===== src/rtl/hazard_pkg.sv =====
// Shared widths, Tuse/Tnew encodings and forward-select codes for the hazard unit.
package hazard_pkg;

    localparam int unsigned REG_AW_DEF   = 5;
    localparam int unsigned STAGES_DEF   = 3;
    localparam int unsigned TW_DEF       = 2;
    localparam int unsigned MULT_CYC_DEF = 5;
    localparam int unsigned DIV_CYC_DEF  = 10;

    // Width of a forward select able to name GRF (0) plus every tracked stage.
    function automatic int unsigned sel_width(input int unsigned stages);
        return $clog2(stages + 1);
    endfunction

    localparam int unsigned SEL_W_DEF = sel_width(STAGES_DEF);

    // Cycles from D until an operand is consumed.
    localparam logic [TW_DEF-1:0] TUSE_D = 2'd0;
    localparam logic [TW_DEF-1:0] TUSE_E = 2'd1;
    localparam logic [TW_DEF-1:0] TUSE_M = 2'd2;

    // Cycles after entering E until a result exists.
    localparam logic [TW_DEF-1:0] TNEW_0 = 2'd0;
    localparam logic [TW_DEF-1:0] TNEW_1 = 2'd1;
    localparam logic [TW_DEF-1:0] TNEW_2 = 2'd2;

    localparam logic [SEL_W_DEF-1:0] FWD_GRF = 2'd0;
    localparam logic [SEL_W_DEF-1:0] FWD_E   = 2'd1;
    localparam logic [SEL_W_DEF-1:0] FWD_M   = 2'd2;
    localparam logic [SEL_W_DEF-1:0] FWD_W   = 2'd3;

endpackage


===== src/rtl/hazard_scoreboard_if.sv =====
// Decode-stage view of the hazard unit: decoder fields in, stall/forward/busy out.
interface hazard_scoreboard_if #(
    parameter int unsigned REG_AW = 5,
    parameter int unsigned TW     = 2,
    parameter int unsigned SEL_W  = 2
);

    logic [REG_AW-1:0] D_rs;
    logic [REG_AW-1:0] D_rt;
    logic              D_rs_use;
    logic              D_rt_use;
    logic [TW-1:0]     D_rs_Tuse;
    logic [TW-1:0]     D_rt_Tuse;
    logic [REG_AW-1:0] D_A3;
    logic [TW-1:0]     D_Tnew;
    logic              D_md_start;
    logic              D_md_div;
    logic              D_md_use;

    logic              stall;
    logic [SEL_W-1:0]  fwd_rs_sel;
    logic [SEL_W-1:0]  fwd_rt_sel;
    logic              md_busy;

    // Decoder side.
    modport master (
        output D_rs, D_rt, D_rs_use, D_rt_use, D_rs_Tuse, D_rt_Tuse,
               D_A3, D_Tnew, D_md_start, D_md_div, D_md_use,
        input  stall, fwd_rs_sel, fwd_rt_sel, md_busy
    );

    // Hazard unit side.
    modport slave (
        input  D_rs, D_rt, D_rs_use, D_rt_use, D_rs_Tuse, D_rt_Tuse,
               D_A3, D_Tnew, D_md_start, D_md_div, D_md_use,
        output stall, fwd_rs_sel, fwd_rt_sel, md_busy
    );

endinterface


===== src/rtl/md_busy_counter.sv =====
// Tracks how many cycles the multi-cycle mult/div unit stays occupied.
module md_busy_counter #(
    parameter int unsigned MULT_CYC = 5,
    parameter int unsigned DIV_CYC  = 10
) (
    input  logic clk,
    input  logic reset,
    input  logic i_load,
    input  logic i_div,
    output logic o_busy
);

    localparam int unsigned MAX_CYC = (DIV_CYC > MULT_CYC) ? DIV_CYC : MULT_CYC;
    localparam int unsigned CW      = $clog2(MAX_CYC + 1);

    logic [CW-1:0] r_cnt;

    // Load on an accepted mult/div, otherwise count down and rest at zero.
    always_ff @(posedge clk or negedge reset) begin
        if (!reset) begin
            r_cnt <= '0;
        end else if (i_load) begin
            r_cnt <= i_div ? CW'(DIV_CYC) : CW'(MULT_CYC);
        end else if (r_cnt != '0) begin
            r_cnt <= r_cnt - CW'(1);
        end
    end

    assign o_busy = (r_cnt != '0);

endmodule


===== src/rtl/hazard_scoreboard.sv =====
// Per-stage (dest, Tnew) scoreboard driving the global stall and D-stage forward selects.
module hazard_scoreboard
    import hazard_pkg::*;
#(
    parameter int unsigned REG_AW   = REG_AW_DEF,
    parameter int unsigned STAGES   = STAGES_DEF,
    parameter int unsigned TW       = TW_DEF,
    parameter int unsigned MULT_CYC = MULT_CYC_DEF,
    parameter int unsigned DIV_CYC  = DIV_CYC_DEF
) (
    input  logic          clk,
    input  logic          reset,
    hazard_scoreboard_if.slave hz
);

    localparam int unsigned SEL_W = sel_width(STAGES);

    // Entry k describes the instruction currently in stage k (1 = E).
    logic              r_valid [1:STAGES];
    logic [REG_AW-1:0] r_a3    [1:STAGES];
    logic [TW-1:0]     r_tnew  [1:STAGES];

    logic             w_rs_hit;
    logic [SEL_W-1:0] w_rs_idx;
    logic [TW-1:0]    w_rs_tnew;
    logic             w_rt_hit;
    logic [SEL_W-1:0] w_rt_idx;
    logic [TW-1:0]    w_rt_tnew;
    logic             w_rs_hazard;
    logic             w_rt_hazard;
    logic             w_md_hazard;
    logic             w_md_busy;
    logic             w_stall;

    function automatic logic [TW-1:0] sat_dec(input logic [TW-1:0] t);
        return (t == '0) ? '0 : t - TW'(1);
    endfunction

    // Shift entries down every edge; stalls only inject a bubble at the head.
    always_ff @(posedge clk or negedge reset) begin
        if (!reset) begin
            for (int k = 1; k <= STAGES; k++) begin
                r_valid[k] <= 1'b0;
                r_a3[k]    <= '0;
                r_tnew[k]  <= '0;
            end
        end else begin
            r_valid[1] <= !w_stall && (hz.D_A3 != '0);
            r_a3[1]    <= w_stall ? '0 : hz.D_A3;
            r_tnew[1]  <= w_stall ? '0 : hz.D_Tnew;
            for (int k = 1; k < STAGES; k++) begin
                r_valid[k+1] <= r_valid[k];
                r_a3[k+1]    <= r_a3[k];
                r_tnew[k+1]  <= sat_dec(r_tnew[k]);
            end
        end
    end

    // Youngest-match priority encoder: scan oldest to youngest so the youngest wins.
    always_comb begin
        w_rs_hit  = 1'b0;
        w_rs_idx  = '0;
        w_rs_tnew = '0;
        w_rt_hit  = 1'b0;
        w_rt_idx  = '0;
        w_rt_tnew = '0;
        for (int k = STAGES; k >= 1; k--) begin
            if (hz.D_rs_use && (hz.D_rs != '0) && r_valid[k] && (r_a3[k] == hz.D_rs)) begin
                w_rs_hit  = 1'b1;
                w_rs_idx  = SEL_W'(k);
                w_rs_tnew = r_tnew[k];
            end
            if (hz.D_rt_use && (hz.D_rt != '0) && r_valid[k] && (r_a3[k] == hz.D_rt)) begin
                w_rt_hit  = 1'b1;
                w_rt_idx  = SEL_W'(k);
                w_rt_tnew = r_tnew[k];
            end
        end
    end

    assign w_rs_hazard = w_rs_hit && (w_rs_tnew > hz.D_rs_Tuse);
    assign w_rt_hazard = w_rt_hit && (w_rt_tnew > hz.D_rt_Tuse);
    assign w_md_hazard = hz.D_md_use && w_md_busy;
    assign w_stall     = w_rs_hazard || w_rt_hazard || w_md_hazard;

    md_busy_counter #(
        .MULT_CYC (MULT_CYC),
        .DIV_CYC  (DIV_CYC)
    ) u_md_busy_counter (
        .clk    (clk),
        .reset  (reset),
        .i_load (hz.D_md_start && !w_stall),
        .i_div  (hz.D_md_div),
        .o_busy (w_md_busy)
    );

    // A pending result (tnew > 0) is left for a later stage to forward.
    assign hz.fwd_rs_sel = (w_rs_hit && (w_rs_tnew == '0)) ? w_rs_idx : '0;
    assign hz.fwd_rt_sel = (w_rt_hit && (w_rt_tnew == '0)) ? w_rt_idx : '0;
    assign hz.stall      = w_stall;
    assign hz.md_busy    = w_md_busy;

endmodule

===== src/flat_wrapper.sv =====
// flat-port wrapper written by rule: the top's interface ports become plain ports
module hazard_scoreboard_flat import hazard_pkg::*;
#(
    parameter int unsigned REG_AW   = REG_AW_DEF,
    parameter int unsigned STAGES   = STAGES_DEF,
    parameter int unsigned TW       = TW_DEF,
    parameter int unsigned MULT_CYC = MULT_CYC_DEF,
    parameter int unsigned DIV_CYC  = DIV_CYC_DEF
)
  (clk, reset, hz_D_rs, hz_D_rt, hz_D_rs_use, hz_D_rt_use, hz_D_rs_Tuse, hz_D_rt_Tuse, hz_D_A3, hz_D_Tnew, hz_D_md_start, hz_D_md_div, hz_D_md_use, hz_stall, hz_fwd_rs_sel, hz_fwd_rt_sel, hz_md_busy);
  hazard_scoreboard_if #(.REG_AW(REG_AW), .TW(TW)) hz_i ();
  input  logic clk;
  input  logic reset;
  input wire logic [$bits(hz_i.D_rs)-1:0] hz_D_rs;
  input wire logic [$bits(hz_i.D_rt)-1:0] hz_D_rt;
  input wire logic [$bits(hz_i.D_rs_use)-1:0] hz_D_rs_use;
  input wire logic [$bits(hz_i.D_rt_use)-1:0] hz_D_rt_use;
  input wire logic [$bits(hz_i.D_rs_Tuse)-1:0] hz_D_rs_Tuse;
  input wire logic [$bits(hz_i.D_rt_Tuse)-1:0] hz_D_rt_Tuse;
  input wire logic [$bits(hz_i.D_A3)-1:0] hz_D_A3;
  input wire logic [$bits(hz_i.D_Tnew)-1:0] hz_D_Tnew;
  input wire logic [$bits(hz_i.D_md_start)-1:0] hz_D_md_start;
  input wire logic [$bits(hz_i.D_md_div)-1:0] hz_D_md_div;
  input wire logic [$bits(hz_i.D_md_use)-1:0] hz_D_md_use;
  output wire logic [$bits(hz_i.stall)-1:0] hz_stall;
  output wire logic [$bits(hz_i.fwd_rs_sel)-1:0] hz_fwd_rs_sel;
  output wire logic [$bits(hz_i.fwd_rt_sel)-1:0] hz_fwd_rt_sel;
  output wire logic [$bits(hz_i.md_busy)-1:0] hz_md_busy;
  assign hz_i.D_rs = hz_D_rs;
  assign hz_i.D_rt = hz_D_rt;
  assign hz_i.D_rs_use = hz_D_rs_use;
  assign hz_i.D_rt_use = hz_D_rt_use;
  assign hz_i.D_rs_Tuse = hz_D_rs_Tuse;
  assign hz_i.D_rt_Tuse = hz_D_rt_Tuse;
  assign hz_i.D_A3 = hz_D_A3;
  assign hz_i.D_Tnew = hz_D_Tnew;
  assign hz_i.D_md_start = hz_D_md_start;
  assign hz_i.D_md_div = hz_D_md_div;
  assign hz_i.D_md_use = hz_D_md_use;
  assign hz_stall = hz_i.stall;
  assign hz_fwd_rs_sel = hz_i.fwd_rs_sel;
  assign hz_fwd_rt_sel = hz_i.fwd_rt_sel;
  assign hz_md_busy = hz_i.md_busy;
  hazard_scoreboard #(.REG_AW(REG_AW), .STAGES(STAGES), .TW(TW), .MULT_CYC(MULT_CYC), .DIV_CYC(DIV_CYC)) u_core (.clk(clk), .reset(reset), .hz(hz_i));
endmodule

===== config.mk =====
export PLATFORM = ihp-sg13g2
export DESIGN_NAME = hazard_scoreboard_flat
export DESIGN_NICKNAME = d
export VERILOG_FILES = /design/src/rtl/hazard_pkg.sv /design/src/rtl/hazard_scoreboard_if.sv /design/src/rtl/md_busy_counter.sv /design/src/rtl/hazard_scoreboard.sv /design/src/flat_wrapper.sv
export SDC_FILE = /design/constraint.sdc
export NUM_CORES = 1
export LEC_CHECK = 0
export ABC_AREA = 1
export BUFFER_PORTS_ARGS = -buffer_cell sg13g2_buf_2
export CELL_PAD_IN_SITES_DETAIL_PLACEMENT = 2
export CELL_PAD_IN_SITES_GLOBAL_PLACEMENT = 2
export CORE_MARGIN = 24
export CORE_UTILIZATION = 30
export DETAILED_ROUTE_END_ITERATION = 6
export HOLD_SLACK_MARGIN = 0.02
export PLACE_DENSITY_LB_ADDON = 0.2
export SLEW_MARGIN = 20
export SYNTH_ARGS = -nofsm -noshare
export SYNTH_HDL_FRONTEND = slang
export SYNTH_SLANG_ARGS = --single-unit

===== constraint.sdc =====
create_clock -name clk -period 2.1 [get_ports clk]
set_input_delay 0.42 -clock clk [delete_from_list [all_inputs] [get_ports clk]]
set_output_delay 0.42 -clock clk [all_outputs]
set_load 0.05 [all_outputs]

===== ihp-sg13g2_excerpts/config.mk =====
# Some lines of ihp-sg13g2/config.mk
# A value set with ?= is a default, which the design's own settings replace.
export DONT_USE_CELLS += \
sg13g2_lgcp_1 \
sg13g2_sighold \
sg13g2_slgcp_1 \
sg13g2_dfrbp_2
export IO_PLACER_V ?= Metal2
export IO_PLACER_H ?= Metal3
export MIN_ROUTING_LAYER    ?= Metal2
export MAX_ROUTING_LAYER    ?= Metal5

===== ihp-sg13g2_excerpts/tech.lef =====
# Some lines of ihp-sg13g2/lef/sg13g2_tech.lef
LAYER Metal2
  TYPE ROUTING ;
  DIRECTION VERTICAL ;
  PITCH 0.48 ;
  WIDTH 0.20 ;
END Metal2
LAYER Metal3
  TYPE ROUTING ;
  DIRECTION HORIZONTAL ;
  PITCH 0.42 ;
  WIDTH 0.20 ;
END Metal3
LAYER Metal4
  TYPE ROUTING ;
  DIRECTION VERTICAL ;
  PITCH 0.48 ;
  WIDTH 0.20 ;
END Metal4
LAYER Metal5
  TYPE ROUTING ;
  DIRECTION HORIZONTAL ;
  PITCH 0.42 ;
  WIDTH 0.20 ;
END Metal5
# Some lines of ihp-sg13g2/lef/sg13g2_stdcell.lef
SITE CoreSite
  CLASS CORE ;
  SIZE 0.48 BY 3.78 ;
END CoreSite

===== ihp-sg13g2_excerpts/setRC.tcl =====
# Some lines of ihp-sg13g2/setRC.tcl
# kohm/um and pF/um, for estimates until the routed wires are extracted.
set_layer_rc -layer Metal2 -resistance 2.53519E-03 -capacitance 1.69121E-04
set_layer_rc -layer Metal3 -resistance 1.54329E-03 -capacitance 1.82832E-04
set_layer_rc -layer Metal4 -resistance 6.31424E-04 -capacitance 1.66454E-04
set_layer_rc -layer Metal5 -resistance 6.84051E-04 -capacitance 8.57431E-05
set_wire_rc -signal -resistance 2.07259E-03 -capacitance 1.73072E-04
set_wire_rc -clock -resistance 2.48603E-03 -capacitance 1.44812E-04

===== ihp-sg13g2_excerpts/cells.lib =====
/* Excerpt of the cell library that the flow read, with its values unchanged. Cells: for some kinds
   of gate, the type with the most total area after synthesis. It also covers part of the worst
   setup path after layout. Some of that path's arcs have their delay table, in full. Everything
   else is left out. */
/* ihp-sg13g2/lib/sg13g2_stdcell_typ_1p20V_25C.lib */
library (sg13g2_stdcell_typ_1p20V_25C) {
  delay_model : table_lookup;
  capacitive_load_unit (1,pf);
  leakage_power_unit : "1pW";
  time_unit : "1ns";
  voltage_unit : "1V";
  nom_temperature : 25;
  nom_voltage : 1.2;
  operating_conditions (sg13g2_stdcell_typ_1p20V_25C) {
    process : 1;
    temperature : 25;
    voltage : 1.2;
  }
  lu_table_template (TIMING_DELAY_7x7ds1) {
    variable_1 : input_net_transition;
    variable_2 : total_output_net_capacitance;
  }
  cell (sg13g2_and2_1) {
    area : 9.072;
    pin (X) {
      direction : "output";
      function : "(A*B)";
      timing () {
        related_pin : "A";
        timing_sense : positive_unate;
        timing_type : combinational;
        cell_fall (TIMING_DELAY_7x7ds1) {
          index_1 ("0.0186, 0.0966, 0.174, 0.3294, 0.6408, 1.263, 2.5074");
          index_2 ("0.001, 0.0234, 0.039, 0.0648, 0.108, 0.18, 0.3");
          values ( \
            "0.0563805, 0.112298, 0.147222, 0.204624, 0.300712, 0.460432, 0.726591", \
            "0.0899375, 0.147249, 0.182314, 0.239771, 0.335786, 0.49548, 0.761665", \
            "0.110853, 0.169767, 0.205039, 0.262522, 0.358589, 0.518246, 0.784509", \
            "0.140165, 0.202738, 0.237988, 0.295713, 0.391837, 0.551474, 0.817923", \
            "0.17905, 0.249424, 0.284744, 0.342241, 0.438109, 0.597907, 0.863936", \
            "0.227488, 0.309959, 0.347951, 0.405457, 0.50094, 0.660734, 0.925887", \
            "0.285461, 0.388652, 0.430163, 0.490395, 0.588358, 0.747735, 1.01289" \
          );
        }
      }
    }
    pin (A) {
      direction : "input";
      capacitance : 0.00254256;
    }
    pin (B) {
      direction : "input";
      capacitance : 0.00253612;
    }
  }
  cell (sg13g2_dfrbpq_1) {
    area : 48.9888;
    cell_leakage_power : 510.516;
    pin (Q) {
      direction : "output";
      function : "IQ";
    }
    pin (CLK) {
      direction : "input";
      capacitance : 0.00276968;
    }
    pin (D) {
      direction : "input";
      capacitance : 0.00141962;
    }
    pin (RESET_B) {
      direction : "input";
      capacitance : 0.00508666;
    }
    ff (IQ,IQN) {
      clear : "RESET_B'";
      clocked_on : "CLK";
      next_state : "D";
    }
  }
  cell (sg13g2_nand2_1) {
    area : 7.2576;
    cell_leakage_power : 81.2456;
    pin (Y) {
      direction : "output";
      function : "!(A*B)";
      timing () {
        related_pin : "A";
        timing_sense : negative_unate;
        timing_type : combinational;
        cell_fall (TIMING_DELAY_7x7ds1) {
          index_1 ("0.0186, 0.0966, 0.174, 0.3294, 0.6408, 1.263, 2.5074");
          index_2 ("0.001, 0.0234, 0.039, 0.0648, 0.108, 0.18, 0.3");
          values ( \
            "0.0301493, 0.124142, 0.187883, 0.29313, 0.469409, 0.762919, 1.25192", \
            "0.0529312, 0.165599, 0.230177, 0.335584, 0.511926, 0.805905, 1.2946", \
            "0.0657727, 0.201198, 0.27019, 0.377409, 0.55381, 0.84744, 1.33675", \
            "0.083334, 0.257155, 0.338092, 0.455491, 0.636576, 0.930417, 1.41947", \
            "0.108238, 0.339725, 0.442995, 0.58445, 0.789091, 1.09727, 1.58804", \
            "0.142924, 0.458353, 0.594399, 0.778627, 1.03151, 1.38982, 1.91688", \
            "0.191579, 0.617376, 0.80621, 1.05328, 1.38733, 1.84044, 2.47157" \
          );
        }
      }
    }
    pin (A) {
      direction : "input";
      capacitance : 0.00288593;
    }
    pin (B) {
      direction : "input";
      capacitance : 0.00297812;
    }
  }
  cell (sg13g2_nor2_1) {
    area : 7.2576;
    pin (Y) {
      direction : "output";
      function : "!(A+B)";
      timing () {
        related_pin : "A";
        timing_sense : negative_unate;
        timing_type : combinational;
        cell_rise (TIMING_DELAY_7x7ds1) {
          index_1 ("0.0186, 0.0966, 0.174, 0.3294, 0.6408, 1.263, 2.5074");
          index_2 ("0.001, 0.0234, 0.039, 0.0648, 0.108, 0.18, 0.3");
          values ( \
            "0.0419479, 0.172917, 0.262696, 0.410879, 0.65908, 1.07259, 1.76256", \
            "0.0656106, 0.20404, 0.294121, 0.442904, 0.691418, 1.10509, 1.79543", \
            "0.078468, 0.231196, 0.322426, 0.471306, 0.720053, 1.13415, 1.82326", \
            "0.0942048, 0.278964, 0.376611, 0.528871, 0.778382, 1.19248, 1.88214", \
            "0.113173, 0.354733, 0.468592, 0.635964, 0.89528, 1.31255, 2.0027", \
            "0.138483, 0.462657, 0.607311, 0.806095, 1.09842, 1.54006, 2.23976", \
            "0.171975, 0.607649, 0.801928, 1.06065, 1.41535, 1.92632, 2.68189" \
          );
        }
      }
    }
    pin (A) {
      direction : "input";
      capacitance : 0.00304068;
    }
    pin (B) {
      direction : "input";
      capacitance : 0.00291906;
    }
  }
  cell (sg13g2_xnor2_1) {
    area : 14.5152;
    cell_leakage_power : 194.767;
    pin (Y) {
      direction : "output";
      function : "!(A^B)";
    }
    pin (A) {
      direction : "input";
      capacitance : 0.00562179;
    }
    pin (B) {
      direction : "input";
      capacitance : 0.00508831;
    }
  }
}

# == After elaboration in Yosys (flattened, before gate mapping) ==
# Index checks and enable logic that the tools add are counted.
# totals
word_cells,81
register_bits,28
inputBits,28
out_inout_bits,6
# op_classes
n_eq_ne,6
n_addsub,3
n_lt_le_gt_ge,2
n_reduce_logical,33
n_mux,27
# op_table
cell,n
2-bit two-way mux,17
5-bit equality test,6
1-bit logical AND,21
5-bit nonzero test,3
4-bit two-way mux,3
2-bit zero test,4
1-bit two-way mux,6
5-bit two-way mux,1
2-bit greater-than comparator,2
4-bit nonzero test,1
2-bit by 1-bit subtractor with 2-bit output (second input constant),2
4-bit by 1-bit subtractor with 4-bit output (second input constant),1
1-bit logical OR,2
2-bit nonzero test,1
1-bit zero test,1

# == Logic depth before layout (Yosys ltp) ==
# depth
depth_word,14
mapped_depth,15
depth_no_buf,15

# == Hierarchy ==
# Synthesis repeated with hierarchy kept, for this count alone.
# unflattened
hier_cells,209
hier_area_um2,2923.0
# modules_own_cells
module,instances,cells_each,seq_area_each_um2,area_per_inst_um2
hazard_scoreboard,1,183,1175.7,2552.8
md_busy_counter,1,26,196.0,370.1

# == Least setup slack after synthesis ==
# No wires, ideal clock.
# synth_path
kind,input port to output port
startpoint,in hz_D_rs[3]
endpoint,out hz_fwd_rs_sel[1]
n_path_buf,0
t_required_ns,1.680
cell_stages,9
t_arrival_ns,1.581
path_slack_ns,0.099
path_cell_list,xnor2_1 > nand2_1 > nor2_2 > nand3_1 > nand3_1 > nand2_2 > and2_1 > a21o_1 > nor3_1
# synth_between
elab_chain_cells,10
elab_cells_between_ends,23
classes_between,eq/ne: 3; mux: 10; reduce/logical: 10
# synth_rtl
item,line,rtl
"start, declared",flat_wrapper.sv:14,input wire logic [$bits(hz_i.D_rs)-1:0] hz_D_rs;
5-bit nonzero test,hazard_scoreboard.sv:68,if (hz.D_rs_use && (hz.D_rs != '0) && r_valid[k] && (r_a3[k] == hz.D_rs)) begin
1-bit logical AND (3 in series),hazard_scoreboard.sv:68,
2-bit two-way mux (3 in series),hazard_scoreboard.sv:68,
2-bit zero test,hazard_scoreboard.sv:98,assign hz.fwd_rs_sel = (w_rs_hit && (w_rs_tnew == '0)) ? w_rs_idx : '0;
1-bit logical AND,hazard_scoreboard.sv:98,
2-bit two-way mux (*),hazard_scoreboard.sv:98,
"end, declared",flat_wrapper.sv:26,output wire logic [$bits(hz_i.fwd_rs_sel)-1:0] hz_fwd_rs_sel;
# Mark *: on every way between the ends. The rest lies on a longest branch, timed or not.

# == Final worst setup path ==
# layout_path
startpoint,in hz_D_rs[0]
endpoint,out hz_fwd_rs_sel[1]
# Same word-level chain as after synthesis.

# == Cells and area after synthesis, for the excerpt's cell types ==
# synth_cell_usage
lib_cell,n,area_um2
dfrbpq_1,28,1371.7
nand2_1,39,283.0
xnor2_1,16,232.2
nor2_1,30,217.7
and2_1,1,9.1
other types (14),92,821.9
all cells,206,2935.7

# == Slew, load and delay along the final worst setup path ==
# Loads are pin plus wire capacitance. Wire resistance can move a delay away from a plain table lookup.
# layout_launch
kind,input port to output port
input_arrival_ns,0.4200
# layout_arcs
lib_cell,arc,edges,wire_delay_in_ns,input_slew_ns,load_cap_pF,arc_delay_ns,t_out_ns
buf_2,A to X,fall to fall,0.0001,0.0001,0.0260,0.0857,0.5058
nor2_1,A to Y,fall to rise,0.0001,0.0511,0.0042,0.0709,0.5768
nand2_1,A to Y,rise to fall,0.0000,0.0575,0.0070,0.0692,0.6461
nor2b_2,A to Y,fall to rise,0.0001,0.0561,0.0103,0.0696,0.7158
nor2b_2,A to Y,rise to fall,0.0002,0.0638,0.0128,0.0496,0.7655
nand3_1,B to Y,fall to rise,0.0001,0.0362,0.0051,0.0480,0.8136
buf_4,A to X,rise to rise,0.0000,0.0415,0.0256,0.1032,0.9168
nor2_1,B to Y,rise to fall,0.0005,0.0418,0.0038,0.0355,0.9529
nor2_1,B to Y,fall to rise,0.0000,0.0301,0.0066,0.0721,1.0250
nand2_2,A to Y,rise to fall,0.0001,0.0733,0.0108,0.0669,1.0919
and2_1,A to X,fall to fall,0.0000,0.0512,0.0037,0.0771,1.1691
a21o_1,B1 to X,fall to fall,0.0000,0.0236,0.0105,0.1196,1.2888
nor3_1,C to Y,fall to rise,0.0002,0.0484,0.0047,0.0982,1.3872
buf_4,A to X,rise to rise,0.0000,0.0993,0.0534,0.1566,1.5438
# layout_path_end
t_arrival_ns,1.5446
t_required_ns,1.6800
path_slack_ns,0.1354

==> summary.md <==
| Metric | Value |
|---|---|
| Outcome | complete, no violations |
| Cells along the critical path | buf_2 > nor2_1 > nand2_1 > nor2b_2 > nor2b_2 > nand3_1 > buf_4 > nor2_1 > nor2_1 > nand2_2 > and2_1 > a21o_1 > nor3_1 > buf_4 |
| Area Overhead vs Synth | 16.2% |
| Gr usage total | 0.0413 |
| Buffer and inverter count on the worst path | 3 |
| Sequential cell area | 1370 um^2 |
| Final count of hold timing violations | 0 |
| Crit Path Max Fanout | 6 |
| Clk sinks | 28 |
| Full die area | 21600 um^2 |
| Xor and xnor fraction of the mapped netlist area | 0.124 |
| Root buffer cell | buf_4 |
| Largest net degree at the start of global routing | 9 |
| Final worst setup slack | 0.135 ns |
| Worst-Margin Slew | 0.234 ns |
| Number of tapcells | 0 |
| Simple-Gate Fraction of Synth Area | 0.318 |
| Sequential area share after synthesis | 0.467 |
| RSZ-0062 raised after global routing | yes |
| Final slew viol count | 0 |
| Fillers | 683 |
| Final HPWL DP | 5340 um |
| CTS tree | built |
| Worst-path clk slew | 0.05 ns |
| Share of cells above drive strength 1 | 0.209 |
| Final setup vio count | 0 |
| Starting Density | 0.314 |
| Yosys top cell by area | dfrbpq_1 |
| I/O Buffers | 33 |
| Rows | 25 |
| First-pass GRT wire length | 9900 um |
| Core area | 9340 um^2 |
| Placed inst area | 3280 um^2 |
| Crit share post-route | 0.936 |
| Ys Warns | 1 |
| TritonCTS Buffers | 5 |
| Vias per cell | 5.28 |
| Final antenna diode count | 0 |
| Min-delay worst type | flop to flop |
| Peak VDD IR | 3.10 mV |
| H-tree level count | 2 |
| Worst path depth | 14 |
| Mapped Nets | 234 |
| Max-fanout violation count | 0 |
| Worst stage delay on the critical path | 0.16 ns |
| Max-slew headroom at the worst pin | 0.907 |
| Maximum clock frequency | 509 MHz |
| Worst Path Arrival | 1.54 ns |
| DP Worst Slack | 0.0132 ns |
| Hold Crit Depth | 0 |
| Fin crit period | 1.96 ns |
| CTS Hold Bufs | 0 |
| Post-synthesis compound-gate area fraction | 0.0445 |
| Power Density | 398 nW/um^2 |
| Largest family of logic cells by synthesized area | simple AND/OR/NAND/NOR gates |
| Unique masters post-synth | 19 |
| Clock buffer depth | 2 |
| Area taken by multi-input logic gates | 1440 um^2 |
| Number of remaining DRC errors | 0 |
| Top-area cell type share of the netlist area | 0.467 |
| RePlAce Congestion | 0.490 |
| Clock skew | 0.00501 ns |
| Leakage | 372 nW |
| Max-cap viol count | 0 |
| Worst-Skew Late Latency | 0.20 ns |
| Remaining antenna violation count | 0 |
| Largest cells by area after synthesis | dfrbpq_1 47%, nand2_1 9.6%, xnor2_1 7.9%, nor2_1 7.4%, inv_1 4.6% |
| Startpoint Class | primary input |
| Slowest cell on crit path | buf_4 |
| Die width | 147 um |
| Cell mode on critical path | nor2_1 |
| Chip height | 147 um |
| Critical path endpoint category | output port |
| Crit path max-delay family | simple AND/OR/NAND/NOR gates |
| Reg2reg path depth | 12 |
| First-iteration detailed-routing DRC count | 59 |
| Syn Inst Count | 206 |
| Most frequent cells in the layout | 38 x nand2_1, 31 x buf_2, 30 x nor2_1, 28 x dfrbpq_1, 24 x inv_1 |
| Routed Wire Length | 6230 um |
| Initial antenna violation count | 0 |
| Vias | 1337 |
| WL per Instance | 24.6 um |
| Most common cell after layout, fill and taps aside | nand2_1 |
| Mean post-synth cell area | 14.3 um^2 |
| Synth Register Bits | 28 |
| Mux share of post-synthesis cell area | 0 |
| Global route total overflow | 0 |
| Vias in the first global route | 1569 |
| Boundary Pins | 34 |
| Initial DRT Pass Iterations | 4 |
| Setup Crit Path Kind | primary input to output port |
| Final instance area | 3410 um^2 |
| Critical path required time | 1.68 ns |
| Syn Std Cell Area | 2940 um^2 |
| Nets | 283 |
-- metrics by stage --
step	std cells	TNS, ns	utilization	total power, mW	hold WS, ns
floorplan	206	0	-	1.08	0.204
global placement	245	0	0.351	1.17	0.218
detailed placement	245	0	0.351	1.17	0.217
CTS	250	0	0.359	1.37	0.225
global route	253	-0.00738	0.365	1.42	0.233
finish	253	0	0.365	1.36	0.224
-- kinds of logic after synthesis --
kind of cell,after synthesis
AO/OA/AOI/OAI,14
XOR/XNOR,25
buffers and inverters,25
flip-flops,28
AND/OR/NAND/NOR,114
-- worst reg2reg max path: cells and delay by family, from the launching register on --
family / cells / stage delay, ns
simple gates: 8 / 0.83
flops: 1 / 0.22
compound gates: 2 / 0.15
xor+xnor: 1 / 0.11
buf+inv: 1 / 0.05
-- where the power goes --
group	total (mW)	internal [mW]	switching, mW
clock network	0.195	0.0881	0.107
logic	0.268	0.122	0.147
registers	0.892	0.848	0.0447
total	1.36	1.06	0.298
-- layout make-up --
type / instances / area share
clock buffer: 5 / 0.0213
inverter: 25 / 0.0404
multi-input combinational: 153 / 0.422
sequential: 28 / 0.402
timing repair buffer: 42 / 0.114
-- registers in the layout, summed over array words and instances (netlist names) --
name and count:
u_core.u_md_busy_counter.r_cnt 4, u_core.r_a3 15, u_core.r_tnew 6, u_core.r_valid 3
-- timing repair --
| item | in CTS | in global routing |
|---|---|---|
| gates resized for setup | 0 | 8 |
| setup endpoints to repair | 0 | 3 |
| setup buffers | 0 | 3 |
| hold endpoints to repair | 0 | 0 |
-- cells in the mapped netlist --
| cell | instances |
|---|---|
| xnor2_1 | 16 |
| and2_1 | 1 |
| a21o_1 | 1 |
| nand3_1 | 14 |
| nor2b_2 | 3 |
| o21ai_1 | 6 |
| inv_1 | 25 |
| nand2_2 | 4 |
| nor3_1 | 4 |
| xor2_1 | 9 |
| nor2_2 | 2 |
| nand4_1 | 1 |
| nor2b_1 | 12 |
| nand2_1 | 39 |
| nor4_1 | 1 |
| a21oi_1 | 7 |
| nor2_1 | 30 |
| dfrbpq_1 | 28 |
| nand2b_1 | 3 |
-- final timing paths --
kind,from,endpoint,slack [ns]
max reg2reg,u_core.r_a3[11],u_core.u_md_busy_counter.r_cnt[0],0.60
min,u_core.r_valid[2],u_core.r_valid[1],0.22
min reg2reg,u_core.r_valid[2],u_core.r_valid[1],0.22
max in group asynchronous,reset,u_core.r_a3[0],1.09
min in group asynchronous,reset,u_core.u_md_busy_counter.r_cnt[3],0.44
max,hz_D_rs[0],hz_fwd_rs_sel[1],0.14
-- routing by layer --
metal,share of wire,routed length [um],global-route usage,vias up
Metal1,-,-,-,755
Metal2,0.55,3400,0.103,580
Metal3,0.45,2820,0.0664,2
Metal4,0.0022,14,0,0
Metal5,0,0,0,-
(Power assumes the default switching activity.)
